$ cat src/rtl/mem_bus_arbiter.sv
// Two-requester memory bus arbiter: instruction fetch vs. load/store, data-first with fetch starvation guard.
// Optional alignment check enabled by defining MEM_BUS_ARBITER_ALIGN_CHECK_EN (adds data_misaligned output).
module mem_bus_arbiter #(
    parameter int ADDR_W       = 32,
    parameter int DATA_W       = 32,
    parameter int MEM_LATENCY  = 1,
    parameter int STARVE_LIMIT = 4
) (
    input  logic              clk,
    input  logic              rst_n,
    input  logic              fetch_req,
    input  logic [ADDR_W-1:0] fetch_addr,
    output logic              fetch_ready,
    output logic [DATA_W-1:0] fetch_rdata,
    input  logic              data_req,
    input  logic              data_we,
    input  logic [1:0]        data_width,
    input  logic [ADDR_W-1:0] data_addr,
    input  logic [DATA_W-1:0] data_wdata,
    output logic              data_ready,
    output logic [DATA_W-1:0] data_rdata,
`ifdef MEM_BUS_ARBITER_ALIGN_CHECK_EN
    output logic              data_misaligned,
`endif
    output logic [ADDR_W-1:0] mem_addr,
    output logic [DATA_W-1:0] mem_wdata,
    output logic [1:0]        mem_width,
    output logic              mem_we,
    output logic              mem_re,
    input  logic [DATA_W-1:0] mem_rdata
);

    localparam int CNT_W = (MEM_LATENCY > 1) ? $clog2(MEM_LATENCY) : 1;
    localparam logic [CNT_W-1:0] CNT_LAST = CNT_W'(MEM_LATENCY - 1);
    localparam int STV_W = $clog2(STARVE_LIMIT + 1);
    localparam logic [STV_W-1:0] STV_MAX = STV_W'(STARVE_LIMIT);

    typedef enum logic [1:0] {IDLE, BUSY_FETCH, BUSY_DATA} state_t;

    state_t            state_reg, state_next;
    logic [CNT_W-1:0]  wait_cnt_reg, wait_cnt_next;
    logic [STV_W-1:0]  starve_reg, starve_next;
    logic              misalign_reg, misalign_next;
    logic [ADDR_W-1:0] mem_addr_reg, mem_addr_next;
    logic [DATA_W-1:0] mem_wdata_reg, mem_wdata_next;
    logic [1:0]        mem_width_reg, mem_width_next;
    logic              mem_we_reg, mem_we_next;
    logic              mem_re_reg, mem_re_next;
    logic [DATA_W-1:0] fetch_rdata_reg, data_rdata_reg;

    logic last_cycle, arb_point, fetch_elig, data_elig;
    logic grant_data, grant_fetch, misaligned_req, data_capture;

`ifdef MEM_BUS_ARBITER_ALIGN_CHECK_EN
    assign misaligned_req = ((data_width == 2'd1) && data_addr[0]) ||
                            ((data_width == 2'd2) && (data_addr[1:0] != 2'b00));
    assign data_misaligned = data_ready && misalign_reg;
`else
    assign misaligned_req = 1'b0;
`endif

    // A misaligned access is never issued, so it finishes after its first busy cycle.
    assign last_cycle  = (state_reg != IDLE) && ((wait_cnt_reg == CNT_LAST) || misalign_reg);
    assign fetch_ready = (state_reg == BUSY_FETCH) && last_cycle;
    assign data_ready  = (state_reg == BUSY_DATA) && last_cycle;
    assign arb_point   = (state_reg == IDLE) || last_cycle;

    assign fetch_elig  = fetch_req && !fetch_ready;
    assign data_elig   = data_req && !data_ready;
    assign grant_data  = arb_point && data_elig && (!fetch_elig || (starve_reg != STV_MAX));
    assign grant_fetch = arb_point && fetch_elig && !grant_data;

    assign data_capture = data_ready && !misalign_reg;
    assign fetch_rdata  = fetch_ready ? mem_rdata : fetch_rdata_reg;
    assign data_rdata   = data_capture ? mem_rdata : data_rdata_reg;

    assign mem_addr  = mem_addr_reg;
    assign mem_wdata = mem_wdata_reg;
    assign mem_width = mem_width_reg;
    assign mem_we    = mem_we_reg;
    assign mem_re    = mem_re_reg;

    always_comb begin
        state_next     = state_reg;
        wait_cnt_next  = wait_cnt_reg;
        starve_next    = starve_reg;
        misalign_next  = misalign_reg;
        mem_addr_next  = mem_addr_reg;
        mem_wdata_next = mem_wdata_reg;
        mem_width_next = mem_width_reg;
        mem_we_next    = mem_we_reg;
        mem_re_next    = mem_re_reg;

        if (grant_data) begin
            state_next     = BUSY_DATA;
            wait_cnt_next  = '0;
            misalign_next  = misaligned_req;
            mem_addr_next  = data_addr;
            mem_wdata_next = data_wdata;
            mem_width_next = data_width;
            mem_we_next    = data_we && !misaligned_req;
            mem_re_next    = !data_we && !misaligned_req;
        end else if (grant_fetch) begin
            state_next     = BUSY_FETCH;
            wait_cnt_next  = '0;
            misalign_next  = 1'b0;
            mem_addr_next  = fetch_addr;
            mem_width_next = 2'd2;
            mem_we_next    = 1'b0;
            mem_re_next    = 1'b1;
        end else if (arb_point) begin
            // Nothing to grant: drop the strobes, leave address/data/width parked.
            state_next     = IDLE;
            wait_cnt_next  = '0;
            misalign_next  = 1'b0;
            mem_we_next    = 1'b0;
            mem_re_next    = 1'b0;
        end else begin
            wait_cnt_next  = wait_cnt_reg + 1'b1;
        end

        if (arb_point) begin
            if (grant_fetch || !fetch_req) begin
                starve_next = '0;
            end else if (grant_data && (starve_reg != STV_MAX)) begin
                starve_next = starve_reg + 1'b1;
            end
        end
    end

    always_ff @(posedge clk or negedge rst_n) begin
        if (!rst_n) begin
            state_reg       <= IDLE;
            wait_cnt_reg    <= '0;
            starve_reg      <= '0;
            misalign_reg    <= 1'b0;
            mem_addr_reg    <= '0;
            mem_wdata_reg   <= '0;
            mem_width_reg   <= 2'd0;
            mem_we_reg      <= 1'b0;
            mem_re_reg      <= 1'b0;
            fetch_rdata_reg <= '0;
            data_rdata_reg  <= '0;
        end else begin
            state_reg     <= state_next;
            wait_cnt_reg  <= wait_cnt_next;
            starve_reg    <= starve_next;
            misalign_reg  <= misalign_next;
            mem_addr_reg  <= mem_addr_next;
            mem_wdata_reg <= mem_wdata_next;
            mem_width_reg <= mem_width_next;
            mem_we_reg    <= mem_we_next;
            mem_re_reg    <= mem_re_next;
            if (fetch_ready) begin
                fetch_rdata_reg <= mem_rdata;
            end
            if (data_capture) begin
                data_rdata_reg <= mem_rdata;
            end
        end
    end

endmodule

$ cat config.mk
export PLATFORM = ihp-sg13g2
export DESIGN_NAME = mem_bus_arbiter
export DESIGN_NICKNAME = d
export VERILOG_FILES = /design/src/rtl/mem_bus_arbiter.sv
export SDC_FILE = /design/constraint.sdc
export NUM_CORES = 1
export LEC_CHECK = 0
export BUFFER_PORTS_ARGS = -buffer_cell sg13g2_buf_2
export CAP_MARGIN = 20
export CORE_MARGIN = 22
export CORE_UTILIZATION = 44
export DETAILED_ROUTE_END_ITERATION = 10
export PLACE_DENSITY_LB_ADDON = 0.15
export SYNTH_ARGS = -nofsm -noshare
export SYNTH_HDL_FRONTEND = slang
export SYNTH_SLANG_ARGS = --single-unit
$ cat constraint.sdc
create_clock -name clk -period 1.1 [get_ports clk]
set_clock_uncertainty 0.05 [all_clocks]
set_input_delay 0.22 -clock clk [delete_from_list [all_inputs] [get_ports clk]]
set_output_delay 0.22 -clock clk [all_outputs]
set_load 0.01 [all_outputs]
; Word-level counts from Yosys, hierarchy flattened
; Index checks and enable logic that the tools add are counted.
[word_totals]
ff_bits = 139
input_bits = 135
out_inout_bits = 134
wordCells = 65
[op_classes]
addsub = 2
n_eq_ne = 3
muxes = 20
bitwise_logic = 1
n_reduce_logical = 28
[op_table]
columns = operator, n
row1 = 32-bit two-way mux, 4
row2 = 1-bit logical AND, 11
row3 = 2-bit two-way mux, 5
row4 = 1-bit two-way mux, 9
row5 = 1-bit logical NOT, 7
row6 = 3-bit two-way mux, 2
row7 = 2-bit nonzero test, 3
row8 = 1-bit logical OR, 4
row9 = "3-bit by 1-bit adder with 3-bit output, second input constant", 1
row10 = "3-bit != test, second input constant", 1
row11 = 3-bit nonzero test, 1
row12 = "2-bit by 1-bit equality test with 1-bit output, second input constant", 1
row13 = "2-bit equality test, second input constant", 1
row14 = 2-bit logical NOT, 1
row15 = 2-bit AND reduction, 1
row16 = "1-bit adder, second input constant", 1
row17 = 1-bit inverter, 1

; Logic depth before layout (Yosys ltp)
; Gate-level depths: netlist of the first run.
[depth]
ltp_word = 14
depth_mapped = 9

; Worst setup path before layout of the first run
; OpenSTA, ideal clock, no wires.
[synth_timing]
path_kind = in2reg
startpoint = input fetch_req
endpoint = register mem_wdata_reg[10], in the netlist mem_wdata[10]
setup_time_ns = 0.122
t_arrival_ns = 0.910
required_ns = 0.928
slack_ns = 0.018
cell_stages = 8
cell_sequence = buf_8 and2_1 o21ai_1 a21oi_2 buf_8 inv_8 buf_8 mux2_1
[synth_via]
elab_chain_len = 4
[synth_rtl]
columns = element, line_no
row1 = "start, declared", 11  ; input logic fetch_req,
row2 = 1-bit logical AND, 68  ; assign fetch_elig = fetch_req && !fetch_ready;
row3 = 1-bit logical NOT, 70  ; assign grant_data = arb_point && data_elig && (!fetch_elig || (starve_reg != STV_MAX));
row4 = 1-bit logical OR, 70
row5 = 1-bit logical AND, 70
row6 = "end signal, assigned", 150  ; mem_wdata_reg <= mem_wdata_next;
row7 = "end, declared", 45  ; logic [DATA_W-1:0] mem_wdata_reg, mem_wdata_next;
; No other way between the ends.
; A chain may end at the register's enable or synchronous reset.

; Worst setup path after layout of the first run
[layout_timing]
startpoint = register state_reg[1]
endpoint = output data_rdata[29]
[layout_via]
elab_chain_len = 5
[layout_rtl]
columns = element, line_no
row1 = "start, declared", 40  ; state_t state_reg, state_next;
row2 = "start signal, assigned", 145  ; state_reg <= state_next;
row3 = 2-bit nonzero test, 63  ; assign last_cycle = (state_reg != IDLE) && ((wait_cnt_reg == CNT_LAST) || misalign_reg);
row4 = 1-bit logical AND, 63
row5 = 1-bit logical AND *, 65  ; assign data_ready = (state_reg == BUSY_DATA) && last_cycle;
row6 = 1-bit logical AND *, 73  ; assign data_capture = data_ready && !misalign_reg;
row7 = 32-bit two-way mux *, -
row8 = "end, declared", 21  ; output logic [DATA_W-1:0] data_rdata,
; Mark *: on every way between the ends. The rest lies on a longest branch, timed or not.

==> results of run 1 <==
-- routing by layer --
layer	vias up	global-route usage (%)	share of wire, %
Metal1	2706	-	-
Metal3	129	15.3	44
Metal5	-	0	0
Metal2	2454	25.1	53
Metal4	0	0.0794	3.3
-- logic make-up after synthesis --
logic type                count (synthesis)
DFF                                     137
muxes                                    96
AOI/OAI and AO/OA                        73
buffers and inverters                    69
and+or+nand+nor                          53
xor gates and xnor gates                  2
-- power by group --
group / switching [mW] / internal [mW]
Clock: 1.81 / 4.33
Combinational: 2.11 / 3.06
Sequential: 0.356 / 8.62
-- cell type report --
cell class,count,area share (%)
clock buffers,49,8.38
clock inverters,9,0.273
inverters,41,1.44
multi-input cells,224,17.3
flip-flops and latches,137,37.4
repair buffers,528,35.2
-- layout by cell type (no fill, tap or decap) --
cell type and n:
buf_1 131, nand2b_2 1, inv_1 48, inv_4 1
nor2b_2 2, nand2_2 6, buf_2 283, nor2_2 2
nor3_2 1, a21oi_2 9, dfrbpq_1 135, nand3b_1 1
dfrbpq_2 2, or2_1 1, nand3_1 3, a21o_1 23
a22oi_1 34, buf_4 2, o21ai_1 3, buf_8 71
a21oi_1 3, and3_1 1, nand2b_1 4, a221oi_1 1
buf_16 39, nand2_1 27, and2_2 1, mux2_1 96
and2_1 3, dlygate4sd3_1 51, inv_16 1, xnor2_1 2
-- critical path, cell delays in order, from the launching register on --
cell	delay, ns
dfrbpq_2	0.20
nor2b_2	0.16
buf_8	0.12
buf_16	0.08
mux2_1	0.18
buf_2	0.11
-- per-stage QoR --
step | instances | utilization, % | hold slack [ns]
2_1_floorplan | 430 | - | 0.249
3_3_place_gp | 793 | 60.0 | 0.235
3_5_place_dp | 794 | 60.0 | 0.236
4_1_cts | 959 | 74.1 | -0.00739
5_1_grt | 988 | 76.8 | -0.00405
6_report | 988 | 76.8 | 0.0122
-- worst max-delay path by stage --
stage,startpoint,cells past startpoint,slack (ns),end
2_1_floorplan,fetch_req,8,0.02,mem_wdata[10]$_DFFE_PN0P_
3_3_place_gp,fetch_req,8,-0.09,mem_wdata[26]$_DFFE_PN0P_
3_5_place_dp,fetch_req,8,-0.12,mem_wdata[18]$_DFFE_PN0P_
4_1_cts,state_reg[1]$_DFFE_PN0P_,5,-0.36,data_rdata[13]
5_1_grt,state_reg[1]$_DFFE_PN0P_,5,-0.48,data_rdata[29]
6_report,state_reg[1]$_DFFE_PN0P_,5,-0.39,data_rdata[29]
-- repair_timing --
action | CTS | global route
endpoints found under the hold margin | 47 | 4
hold buffers | 49 | 2
pin swaps | 15 | 21
resized for setup | 47 | 43
setup buffers | 59 | 42
endpoints found under the setup margin | 132 | 143
==> results, run 1 <==
- The share of synthesized cell area in and, or, nand and nor gates is 4.10%.
- The signed area change from the synthesized netlist to the final layout is 70.5%.
- The max-cap violation count is 0.
- The final cycle utilization of the critical path is 135%.
- The area of placed instances is 0.0140 mm².
- In the synthesized netlist the dominant register cell turns out to be dfrbpq_1.
- The detailed placer's ending HPWL is 21300 µm.
- Sequential cells were found to cover 63.8% of the synthesized design area.
- In this run the remaining antenna-violating nets after routing total 0.
- The total number of H-tree levels is 5.
- The via count of the first global-routing pass was 5632.
- TritonCTS built the clock tree.
- After detailed routing, the total wire length is 30100 µm.
- Cells with a size suffix above 1 make up 42.6% of the layout.
- Setup repair after global routing could not meet its margin everywhere.
- The setup path with the least slack is of type reg2out.
- Dividing the detail-routed wire length by the instance count gives 30.5 µm.
- The clock drives 137 sinks.
- Summing the areas of all xor and xnor instances in the mapped netlist gives 0.276% of the synthesized area.
- The detailed-route via count is 5289.
- Entering global routing, the biggest net connects 17 pins.
- The slew at the pin closest to its max-slew limit is 0.228 ns.
- The number of endpoints failing setup at the final stage is 141.
- The net count after synthesis is 565.
- After detailed routing, the wire length on Metal2 is 16000 µm.
- The chip height is 199 µm.
- Counting I/O delays and the setup requirement, the final critical path takes 1.49 ns.
- STA classifies the critical path startpoint as a flip-flop.
- The clock-pin slew of the registers on the worst-case setup and hold paths is 0.03 ns.
- The global-route congestion overflow total is 0.
- Summing all multi-input logic gate instances after layout gives 0.00311 mm².
- After routing the design area is 0.0180 mm².
- The global-route usage over all layers is 9.82%.
- Summed over all nets, wire length on Metal3 after detailed routing comes to 13100 µm.
- After filler insertion, the fill cell instance count of the layout stands at 836.
- The number of cell rows is 40.
- The number of diodes is 0.
- The synthesized netlist devotes 8.02% of its cell area to compound gates.
- In this run the worst hold path is classified as in2reg.
- The die covers 0.0395 mm².
- The clock buffer count from CTS is 49.
- OpenSTA, run right after detailed placement, puts the worst setup slack at -0.118 ns.
- In this run the tightest slew margin relative to its limit is 90.9%.
- The endpoint of the worst register-to-register path is mem_addr[14]$_DFFE_PN0P_.
- By count the netlist is led by dfrbpq_1, mux2_1, inv_1, a22oi_1, nand2_1.
- The area fraction of the dominant cell type after synthesis is 63.8%.
- The average instance area after synthesis is 24.5 µm².
- The die width is 199 µm.
- The maximum resistive drop on vdd is 12.0 mV.
- The number of cells traversed by the worst hold path is 3.
- The initial antenna violation count is 0.
- The DRC marker count from the first detailed-route iteration is 255.
- The clock root buffer master is buf_8.
- Setup slack on the worst reg-to-reg path comes out at -0.21 ns.
- The path depth of the worst reg2reg path is 11.
- Once the floorplan was initialized, standard cells occupied 45.1% of the core.
- The number of warnings printed during yosys synthesis is 1.
- The most common cell in the synthesized netlist is dfrbpq_1.
- The capturing element type of the critical path is an output port.
- Counting along the longest clock path gives a buffer depth of 3.
- For the final routed database, the setup TNS stands at -30.99 ns.
- In this run the count of I/O pins placed on the die edge is 269.
- The final reports fail on fanout limit, setup timing.
- The first TritonRoute pass finished after 4 iterations.
- The count of pins over their slew limit is 0.
- The first-pass GRT wire length is 42800 µm.
- The achievable clock frequency is 673 MHz.
- The number of well taps is 0.
- The clock network latency to the later pin of the worst-skew pair is 0.36 ns.
- The run finished, with violations left.
- The arrival time of the worst setup path is 1.22 ns.
- After synthesis the netlist holds a flip-flop and latch count of 137.
- The net count of the finished layout is 1116.
- The area inside the core boundary is 0.0234 mm².
- The worst hold path begins at data_addr[27].
- The final-report hold violation count is 0.
- The smallest setup slack after layout is -0.387 ns.
- For this design the static power due to leakage is 564 nW.
- Data on the critical path is required at its endpoint by 0.83 ns.
- Dividing the detail-routed via count by the number of cells gives 5.35.
- The sequential cells in the finished layout cover a total of 0.00672 mm².
- The multiplexer fraction of the synthesized cell area is 16.5%.
- In this run the worst path has a maximum fanout of 8.
- The count of mapped cells out of synthesis is 430.
- The number of port buffers is 268.
- At the end of routability-driven placement, the weighted congestion stood at 0.621.
- The origin of the critical flop-to-flop path is state_reg[1]$_DFFE_PN0P_.
- The cell taking the most area after synthesis is dfrbpq_1.
- By area the synthesized netlist is led by dfrbpq_1, mux2_1, a22oi_1.
- After synthesis the cells add up to 0.0105 mm².
- The routed length on Metal4 is 1010 µm.
- The worst-case hold path end point is mem_addr[27]$_DFFE_PN0P_.
- The number of remaining DRC errors is 0.
- The main combinational cell family by area after synthesis is multiplexers.
- The number of library cell types mapped by synthesis is 28.
- The total power per unit cell area is 1130 mW/mm².
- The overall power is 20.3 mW.
- The number of max-fanout violations in the final report was 1.
Note: power is estimated with default switching activity, not from simulation.
==> run 2, diff against run 1 <==
==> constraint.sdc (replaced) <==
create_clock -name clk -period 1.1 [get_ports clk]
set_clock_uncertainty 0.05 [all_clocks]
set_input_delay 0.22 -clock clk [delete_from_list [all_inputs] [get_ports clk]]
set_output_delay 0.22 -clock clk [all_outputs]
set_load 0.005 [all_outputs]
==> results, run 2 (synthesis results as in run 1) <==
- The number of diodes was 0 (unchanged).
- The net count of the finished layout is 1118 (was 1116).
- The final cycle utilization of the critical path is 136% (was 135%).
- The number of port buffers is 268 (unchanged).
- The detail-routed via count per cell was 5.35 (about the same).
- The I/O pin count is 269 (unchanged).
- The kind of launch point of the worst setup path is a flip-flop (unchanged).
- The type of the tightest min-delay check was in2reg (unchanged).
- The detailed-route via count came to 5298 (was 5289).
- The number of antenna-violating nets in the routed design is 0 (unchanged).
- The number of iterations in the first detailed-routing pass came to 4 (unchanged).
- The relative slew slack was 91.8% (was 90.9%).
- The initial cell density of the core was 45.1% (unchanged).
- The largest fanout of any net on the critical path came to 6 (was 8).
- The clock network latency to the later pin of the worst-skew pair is 0.36 ns (about the same).
- The total power per unit cell area was 1130 mW/mm² (about the same).
- The share of layout cells above drive strength 1 is 43.3% (was 42.6%).
- Critical path, cell by cell: buf_2 > nor2b_2 > buf_8 > buf_1 > mux2_1 > buf_2 (was nor2b_2 > buf_8 > buf_16 > mux2_1 > buf_2).
- The number of max-fanout violations in the final report came to 1 (unchanged).
- The flip-flop and latch area is 0.00671 mm² (was 0.00672 mm²).
- The area inside the core boundary is 0.0234 mm² (unchanged).
- The TritonCTS clock tree is done (unchanged).
- The buffering stage count on the worst path with inverters included is 4 (was 3).
- The maximum buffer depth of the clock tree is 3 (unchanged).
- The switching power is 4.02 mW (was 4.27 mW).
- The DRC marker count from the first detailed-route iteration is 235 (was 255).
- The initial antenna violation count is 0 (unchanged).
- The required time at the worst-slack endpoint is 0.83 ns (about the same).
- The leakage power of the design is 560 nW (was 564 nW).
- The clock-pin slew of the registers on the worst-case setup and hold paths is 0.02 ns (was 0.03 ns).
- Violations in the final reports: fanout limit, setup timing (unchanged).
- The internal power of the cells is 15.9 mW (was 16.0 mW).
- The via count of the first global-routing pass is 5653 (was 5632).
- The achievable clock frequency came to 669 MHz (was 673 MHz).
- The maximum resistive drop on vdd is 11.7 mV (was 12.0 mV).
- The chip height is 199 µm (unchanged).
- RSZ-0062 raised after global routing: true (unchanged).
- The signed area change from the synthesized netlist to the final layout was 68.2% (was 70.5%).
- The number of well taps is 0 (unchanged).
- The shortest clock period the worst path allows after layout is 1.49 ns (about the same).
- The count of pins over their slew limit was 0 (unchanged).
- The max-cap violation count came to 0 (unchanged).
- The sequential group share of total power is 45.0% (was 44.2%).
- The placer's final routability congestion estimate is 0.613 (was 0.621).
- The most common library cell in the layout ignoring fill and taps is buf_2 (unchanged).
- The maximum number of pins on one net before global-route repair came to 17 (unchanged).
- The share of power burned in the clock network was 30.8% (was 30.3%).
- The final-report hold violation count is 0 (unchanged).
- The die width is 199 µm (unchanged).
- The area of placed instances came to 0.0139 mm² (was 0.0140 mm²).
- The fraction of power consumed by combinational cells is 24.2% (was 25.5%).
- Leading cell types in the layout, fill and taps excluded: buf_2, dfrbpq_1, buf_1 (unchanged).
- The number of endpoints failing setup at the final stage came to 144 (was 141).
- The number of remaining DRC errors is 0 (unchanged).
- The post-route setup TNS was -33.40 ns (was -30.99 ns).
- The global-route congestion overflow total is 0 (unchanged).
- The start-to-end type of the worst setup path is reg2out (unchanged).
- The count of filler cells inserted in the layout was 899 (was 836).
- The arrival time of the worst setup path is 1.22 ns (about the same).
- The net switching share of the total power is 20.2% (was 21.1%).
- The global-route usage over all layers is 9.79% (was 9.82%).
- The clock buffer count from CTS was 49 (unchanged).
- The clock root buffer master is buf_8 (unchanged).
- Outcome: complete, but fails checks (unchanged).
- The smallest setup slack after layout is -0.395 ns (was -0.387 ns).
- The setup slack at placement is -0.117 ns (was -0.118 ns).
- The number of clock sinks is 137 (unchanged).
- The slew at the pin closest to its max-slew limit is 0.206 ns (was 0.228 ns).
- The highest-delay cell along the critical path is dfrbpq_1 (was dfrbpq_2).
- The detailed placer's ending HPWL is 21300 µm (about the same).
- The per-cell routed wire length is 30.2 µm (was 30.5 µm).
- The utilization after layout came to 75.8% (was 76.8%).
- The total number of H-tree levels is 5 (unchanged).
- The cell type group with the largest total delay on the critical path is buffers and inverters (unchanged).
- The capturing element type of the critical path is an output port (unchanged).
- The cell that appears most often on the critical path is buf_2.
- The number of cell rows is 40 (unchanged).
- The register-to-register setup slack is -0.19 ns (was -0.21 ns).
- The first-pass GRT wire length was 42900 µm (was 42800 µm).
- The multi-input gate area in the final layout came to 0.00312 mm² (was 0.00311 mm²).
- The area of the die is 0.0395 mm² (unchanged).
- The critical path's largest stage delay is 0.18 ns (was 0.20 ns).
- The post-route standard cell area excluding fillers is 0.0177 mm² (was 0.0180 mm²).
- The sum of routed wire length over all layers was 29900 µm (was 30100 µm).
==> run 2: cell types whose count changed in the layout (fill, tap and decap cells not counted), sizes merged <==
cell         previous run  this run
dlygate4sd3            51        47
buf                   526       532
==> run 2: what timing repair did <==
| action | in CTS | in global routing |
|---|---|---|
| hold buffers | 46 | 1 |
| endpoints found under the hold margin | 45 | 8 |
| pin swaps | 4 | 11 |
| endpoints found under the setup margin | 130 | 140 |
| resized for setup | 43 | 50 |
| setup buffers | 59 | 35 |
==> run 2: per-layer routing <==
layer	vias to the layer above	track usage, %	wire [µm]
Metal3	85	15.0	13000
Metal4	0	0.465	951
Metal5	-	0	0
Metal2	2495	24.8	16000
Metal1	2718	-	-
==> run 2: final cells by class <==
type,instances,area share (%)
flip-flops and latches,137,37.9
clock inverters,9,0.277
repair buffers,530,34.2
inverters,41,1.51
multi-input cells,224,17.6
clock buffers,49,8.49
==> run 2: worst register-to-register path, stage delays in order, from the launching register on <==
cell      delay, ns
dfrbpq_1       0.18
buf_2          0.09
nor2b_2        0.06
buf_8          0.10
buf_8          0.07
buf_8          0.07
nor2_2         0.11
buf_2          0.13
buf_8          0.09
nand2_2        0.05
a22oi_1        0.09
a21o_1         0.09
==> run 2: through the flow <==
stage	power, mW	cells	hold slack [ns]
5_1_grt	20.7	990	-0.0199
2_1_floorplan	10.5	430	0.231
3_3_place_gp	12.7	793	0.234
6_report	20.0	990	0.0126
3_5_place_dp	12.8	793	0.238
4_1_cts	19.7	956	-0.00565
==> run 2: path summary, 6_finish.rpt <==
path                            cells after the start                           end                      from
worst max register to register                     11       mem_addr[7]$_DFFE_PN0P_  state_reg[0]$_DFFE_PN0P_
worst min register to register                      2      mem_addr[22]$_DFFE_PN0P_  mem_addr[22]$_DFFE_PN0P_
max in group asynchronous                           3       mem_addr[2]$_DFFE_PN0P_                     rst_n
min in group asynchronous                           1     starve_reg[0]$_DFFE_PN0P_                     rst_n
worst min-delay path                                2  data_rdata_reg[20]$_DFF_PN0_             mem_rdata[20]
worst max-delay path                                6                 data_rdata[1]  state_reg[0]$_DFFE_PN0P_
==> run 2: power groups by stage <==
stage / combinational, mW / sequential, mW / clock (mW)
2_1_floorplan: 1.61 / 8.92 / 0
3_3_place_gp: 3.73 / 8.97 / 0
3_5_place_dp: 3.79 / 9.00 / 0
4_1_cts: 4.50 / 8.96 / 6.20
5_1_grt: 5.21 / 9.07 / 6.45
6_report: 4.83 / 8.98 / 6.15
==> run 3, diff against run 2 <==
--- a/config.mk
+++ b/config.mk
@@ -11,6 +11,7 @@
 export CORE_UTILIZATION = 44
 export DETAILED_ROUTE_END_ITERATION = 10
 export PLACE_DENSITY_LB_ADDON = 0.15
+export SETUP_SLACK_MARGIN = 0.05
 export SYNTH_ARGS = -nofsm -noshare
 export SYNTH_HDL_FRONTEND = slang
 export SYNTH_SLANG_ARGS = --single-unit
==> results, run 3 (synthesis results as in run 1) <==
- The I/O pin count was 269 (unchanged).
- The via count of the first global-routing pass is 5647 (was 5653).
- The most common library cell in the layout ignoring fill and taps is buf_2 (unchanged).
- The shortest clock period the worst path allows after layout was 1.49 ns (about the same).
- The number of clock sinks is 137 (unchanged).
- The launch point of the critical path is state_reg[0]$_DFFE_PN0P_ (unchanged).
- The utilization after layout was 75.0% (was 75.8%).
- The per-cell routed wire length is 30.3 µm (was 30.2 µm).
- The number of well taps was 0 (unchanged).
- The clock-pin slew of the registers on the worst-case setup and hold paths is 0.02 ns (about the same).
- The flip-flop and latch area was 0.00671 mm² (unchanged).
- The final cycle utilization of the critical path is 135% (was 136%).
- The type of the tightest min-delay check is in2reg (unchanged).
- The detailed placer's ending HPWL is 21400 µm (was 21300 µm).
- The overall power was 19.7 mW (was 20.0 mW).
- The maximum number of pins on one net before global-route repair is 17 (unchanged).
- The achievable clock frequency is 673 MHz (was 669 MHz).
- The final-report hold violation count came to 0 (unchanged).
- The maximum buffer depth of the clock tree is 3 (unchanged).
- The die width is 199 µm (unchanged).
- The initial cell density of the core is 45.1% (unchanged).
- Outcome: complete, but fails checks (unchanged).
- The clock network latency to the later pin of the worst-skew pair is 0.35 ns (was 0.36 ns).
- The number of max-fanout violations in the final report is 1 (unchanged).
- The start-to-end type of the worst setup path is reg2out (unchanged).
- Violations in the final reports: fanout limit, setup timing (unchanged).
- The area of the die was 0.0395 mm² (unchanged).
- The detailed-route via count was 5073 (was 5298).
- The clock root buffer master is buf_8 (unchanged).
- The highest-delay cell along the critical path is mux2_1 (was dfrbpq_1).
- The buffering stage count on the worst path with inverters included is 4 (unchanged).
- The number of antenna-violating nets in the routed design is 0 (unchanged).
- The placer's final routability congestion estimate was 0.624 (was 0.613).
- The TritonCTS clock tree was done (unchanged).
- The maximum resistive drop on vdd is 19.5 mV (was 11.7 mV).
- The number of iterations in the first detailed-routing pass was 4 (unchanged).
- The number of cell rows is 40 (unchanged).
- The detail-routed via count per cell is 5.37 (was 5.35).
- The hold path startpoint is data_addr[4] (was mem_rdata[20]).
- The kind of launch point of the worst setup path was a flip-flop (unchanged).
- The count of pins over their slew limit is 0 (unchanged).
- The number of remaining DRC errors is 0 (unchanged).
- The final-layout worst hold slack is 0.0169 ns (was 0.0126 ns).
- The multi-input gate area in the final layout is 0.00310 mm² (was 0.00312 mm²).
- The max-cap violation count came to 0 (unchanged).
- The number of endpoints failing setup at the final stage is 135 (was 144).
- Leading cell types in the layout, fill and taps excluded: buf_2, dfrbpq_1, buf_1 (unchanged).
- The number of instances in the placed design came to 794 (was 793).
- The area inside the core boundary was 0.0234 mm² (unchanged).
- The global-route usage over all layers came to 9.34% (was 9.79%).
- The origin of the critical flop-to-flop path is state_reg[1]$_DFFE_PN0P_ (was state_reg[0]$_DFFE_PN0P_).
- The post-route setup TNS came to -27.64 ns (was -33.40 ns).
- The share of layout cells above drive strength 1 is 44.3% (was 43.3%).
- The leakage power of the design is 576 nW (was 560 nW).
- The net count of the finished layout came to 1072 (was 1118).
- The first-pass GRT wire length is 41500 µm (was 42900 µm).
- The smallest setup slack after layout is -0.386 ns (was -0.395 ns).
- The post-route non-filler standard cell count is 944 (was 990).
- The total number of H-tree levels is 5 (unchanged).
- The chip height is 199 µm (unchanged).
- The clock buffer count from CTS is 49 (unchanged).
- The dominant cell type by count on the critical path is buf_2 (unchanged).
- Critical path, cell by cell: buf_2 > nor2b_2 > buf_8 > buf_16 > mux2_1 > buf_2 (was buf_2 > nor2b_2 > buf_8 > buf_1 > mux2_1 > buf_2).
- The capturing element type of the critical path is an output port (unchanged).
- The slew at the pin closest to its max-slew limit was 0.201 ns (was 0.206 ns).
- The total power per unit cell area came to 1130 mW/mm² (about the same).
- The signed area change from the synthesized netlist to the final layout came to 66.4% (was 68.2%).
- The number of diodes is 0 (unchanged).
- The initial antenna violation count is 0 (unchanged).
- The number of port buffers is 268 (unchanged).
- The critical path's largest stage delay was 0.18 ns (about the same).
- The DRC marker count from the first detailed-route iteration came to 206 (was 235).
- The global-route congestion overflow total is 0 (unchanged).
- The arrival time of the worst setup path is 1.22 ns (about the same).
- The cell type group with the largest total delay on the critical path was buffers and inverters (unchanged).
- The sum of routed wire length over all layers came to 28600 µm (was 29900 µm).
- The largest fanout of any net on the critical path is 6 (unchanged).
- The required time at the worst-slack endpoint was 0.83 ns (about the same).
- The count of filler cells inserted in the layout is 897 (was 899).
- The relative slew slack came to 92.0% (was 91.8%).
- RSZ-0062 raised after global routing: true (unchanged).
-- run 3: timing repair --
| item | CTS | global route |
|---|---|---|
| gates resized for setup | 54 | 33 |
| hold buffers | 41 | 1 |
| setup endpoints to repair | 143 | 161 |
| endpoints found under the hold margin | 39 | 1 |
| pin swaps | 23 | 7 |
| setup buffers | 39 | 28 |
-- run 3: worst paths after layout --
kind / to / slack, ns / depth (start not counted)
setup / recovery: data_rdata[11] / -0.39 / 6
hold / removal: mem_addr[4]$_DFFE_PN0P_ / 0.02 / 3
setup reg to reg: mem_addr[5]$_DFFE_PN0P_ / -0.13 / 8
hold reg to reg: mem_width[1]$_DFFE_PN0P_ / 0.25 / 2
max in group asynchronous: mem_addr[6]$_DFFE_PN0P_ / 0.59 / 4
min in group asynchronous: mem_addr[19]$_DFFE_PN0P_ / 0.04 / 1
-- run 3: worst min-delay path: cells and delay by family --
family | cells | cell delay (ns)
AOI/OAI and AO/OA | 2 | 0.10
buffers and inverters | 1 | 0.06
-- run 3: cell type report --
cell class                 instances  share of cell area, %
clock inverter                     9                  0.280
sequential                       137                   38.3
inverter                          41                   1.53
clock buffer                      49                   8.59
multi-input combinational        224                   17.7
timing repair buffer             484                   33.6
-- run 3: report_power, final --
group          internal [mW]  switching [mW]  total (mW)
registers               8.62           0.358        8.97
clock network           4.33            1.78        6.11
logic                   2.89            1.76        4.65
total                   15.8            3.90        19.7
-- run 3: per-stage QoR --
stage / cell area (µm²) / setup slack, ns
3_3_place_gp: 14000 / -0.109
6_report: 17500 / -0.386
4_1_cts: 17100 / -0.373
3_5_place_dp: 14000 / -0.151
5_1_grt: 17500 / -0.473
2_1_floorplan: 10600 / 0.0323
-- run 3: layer usage --
layer	wire length (µm)	vias up	global-route usage, %
Metal1	-	2619	-
Metal2	15400	2358	22.9
Metal3	12900	88	15.3
Metal4	293	8	0.0454
Metal5	17	-	0
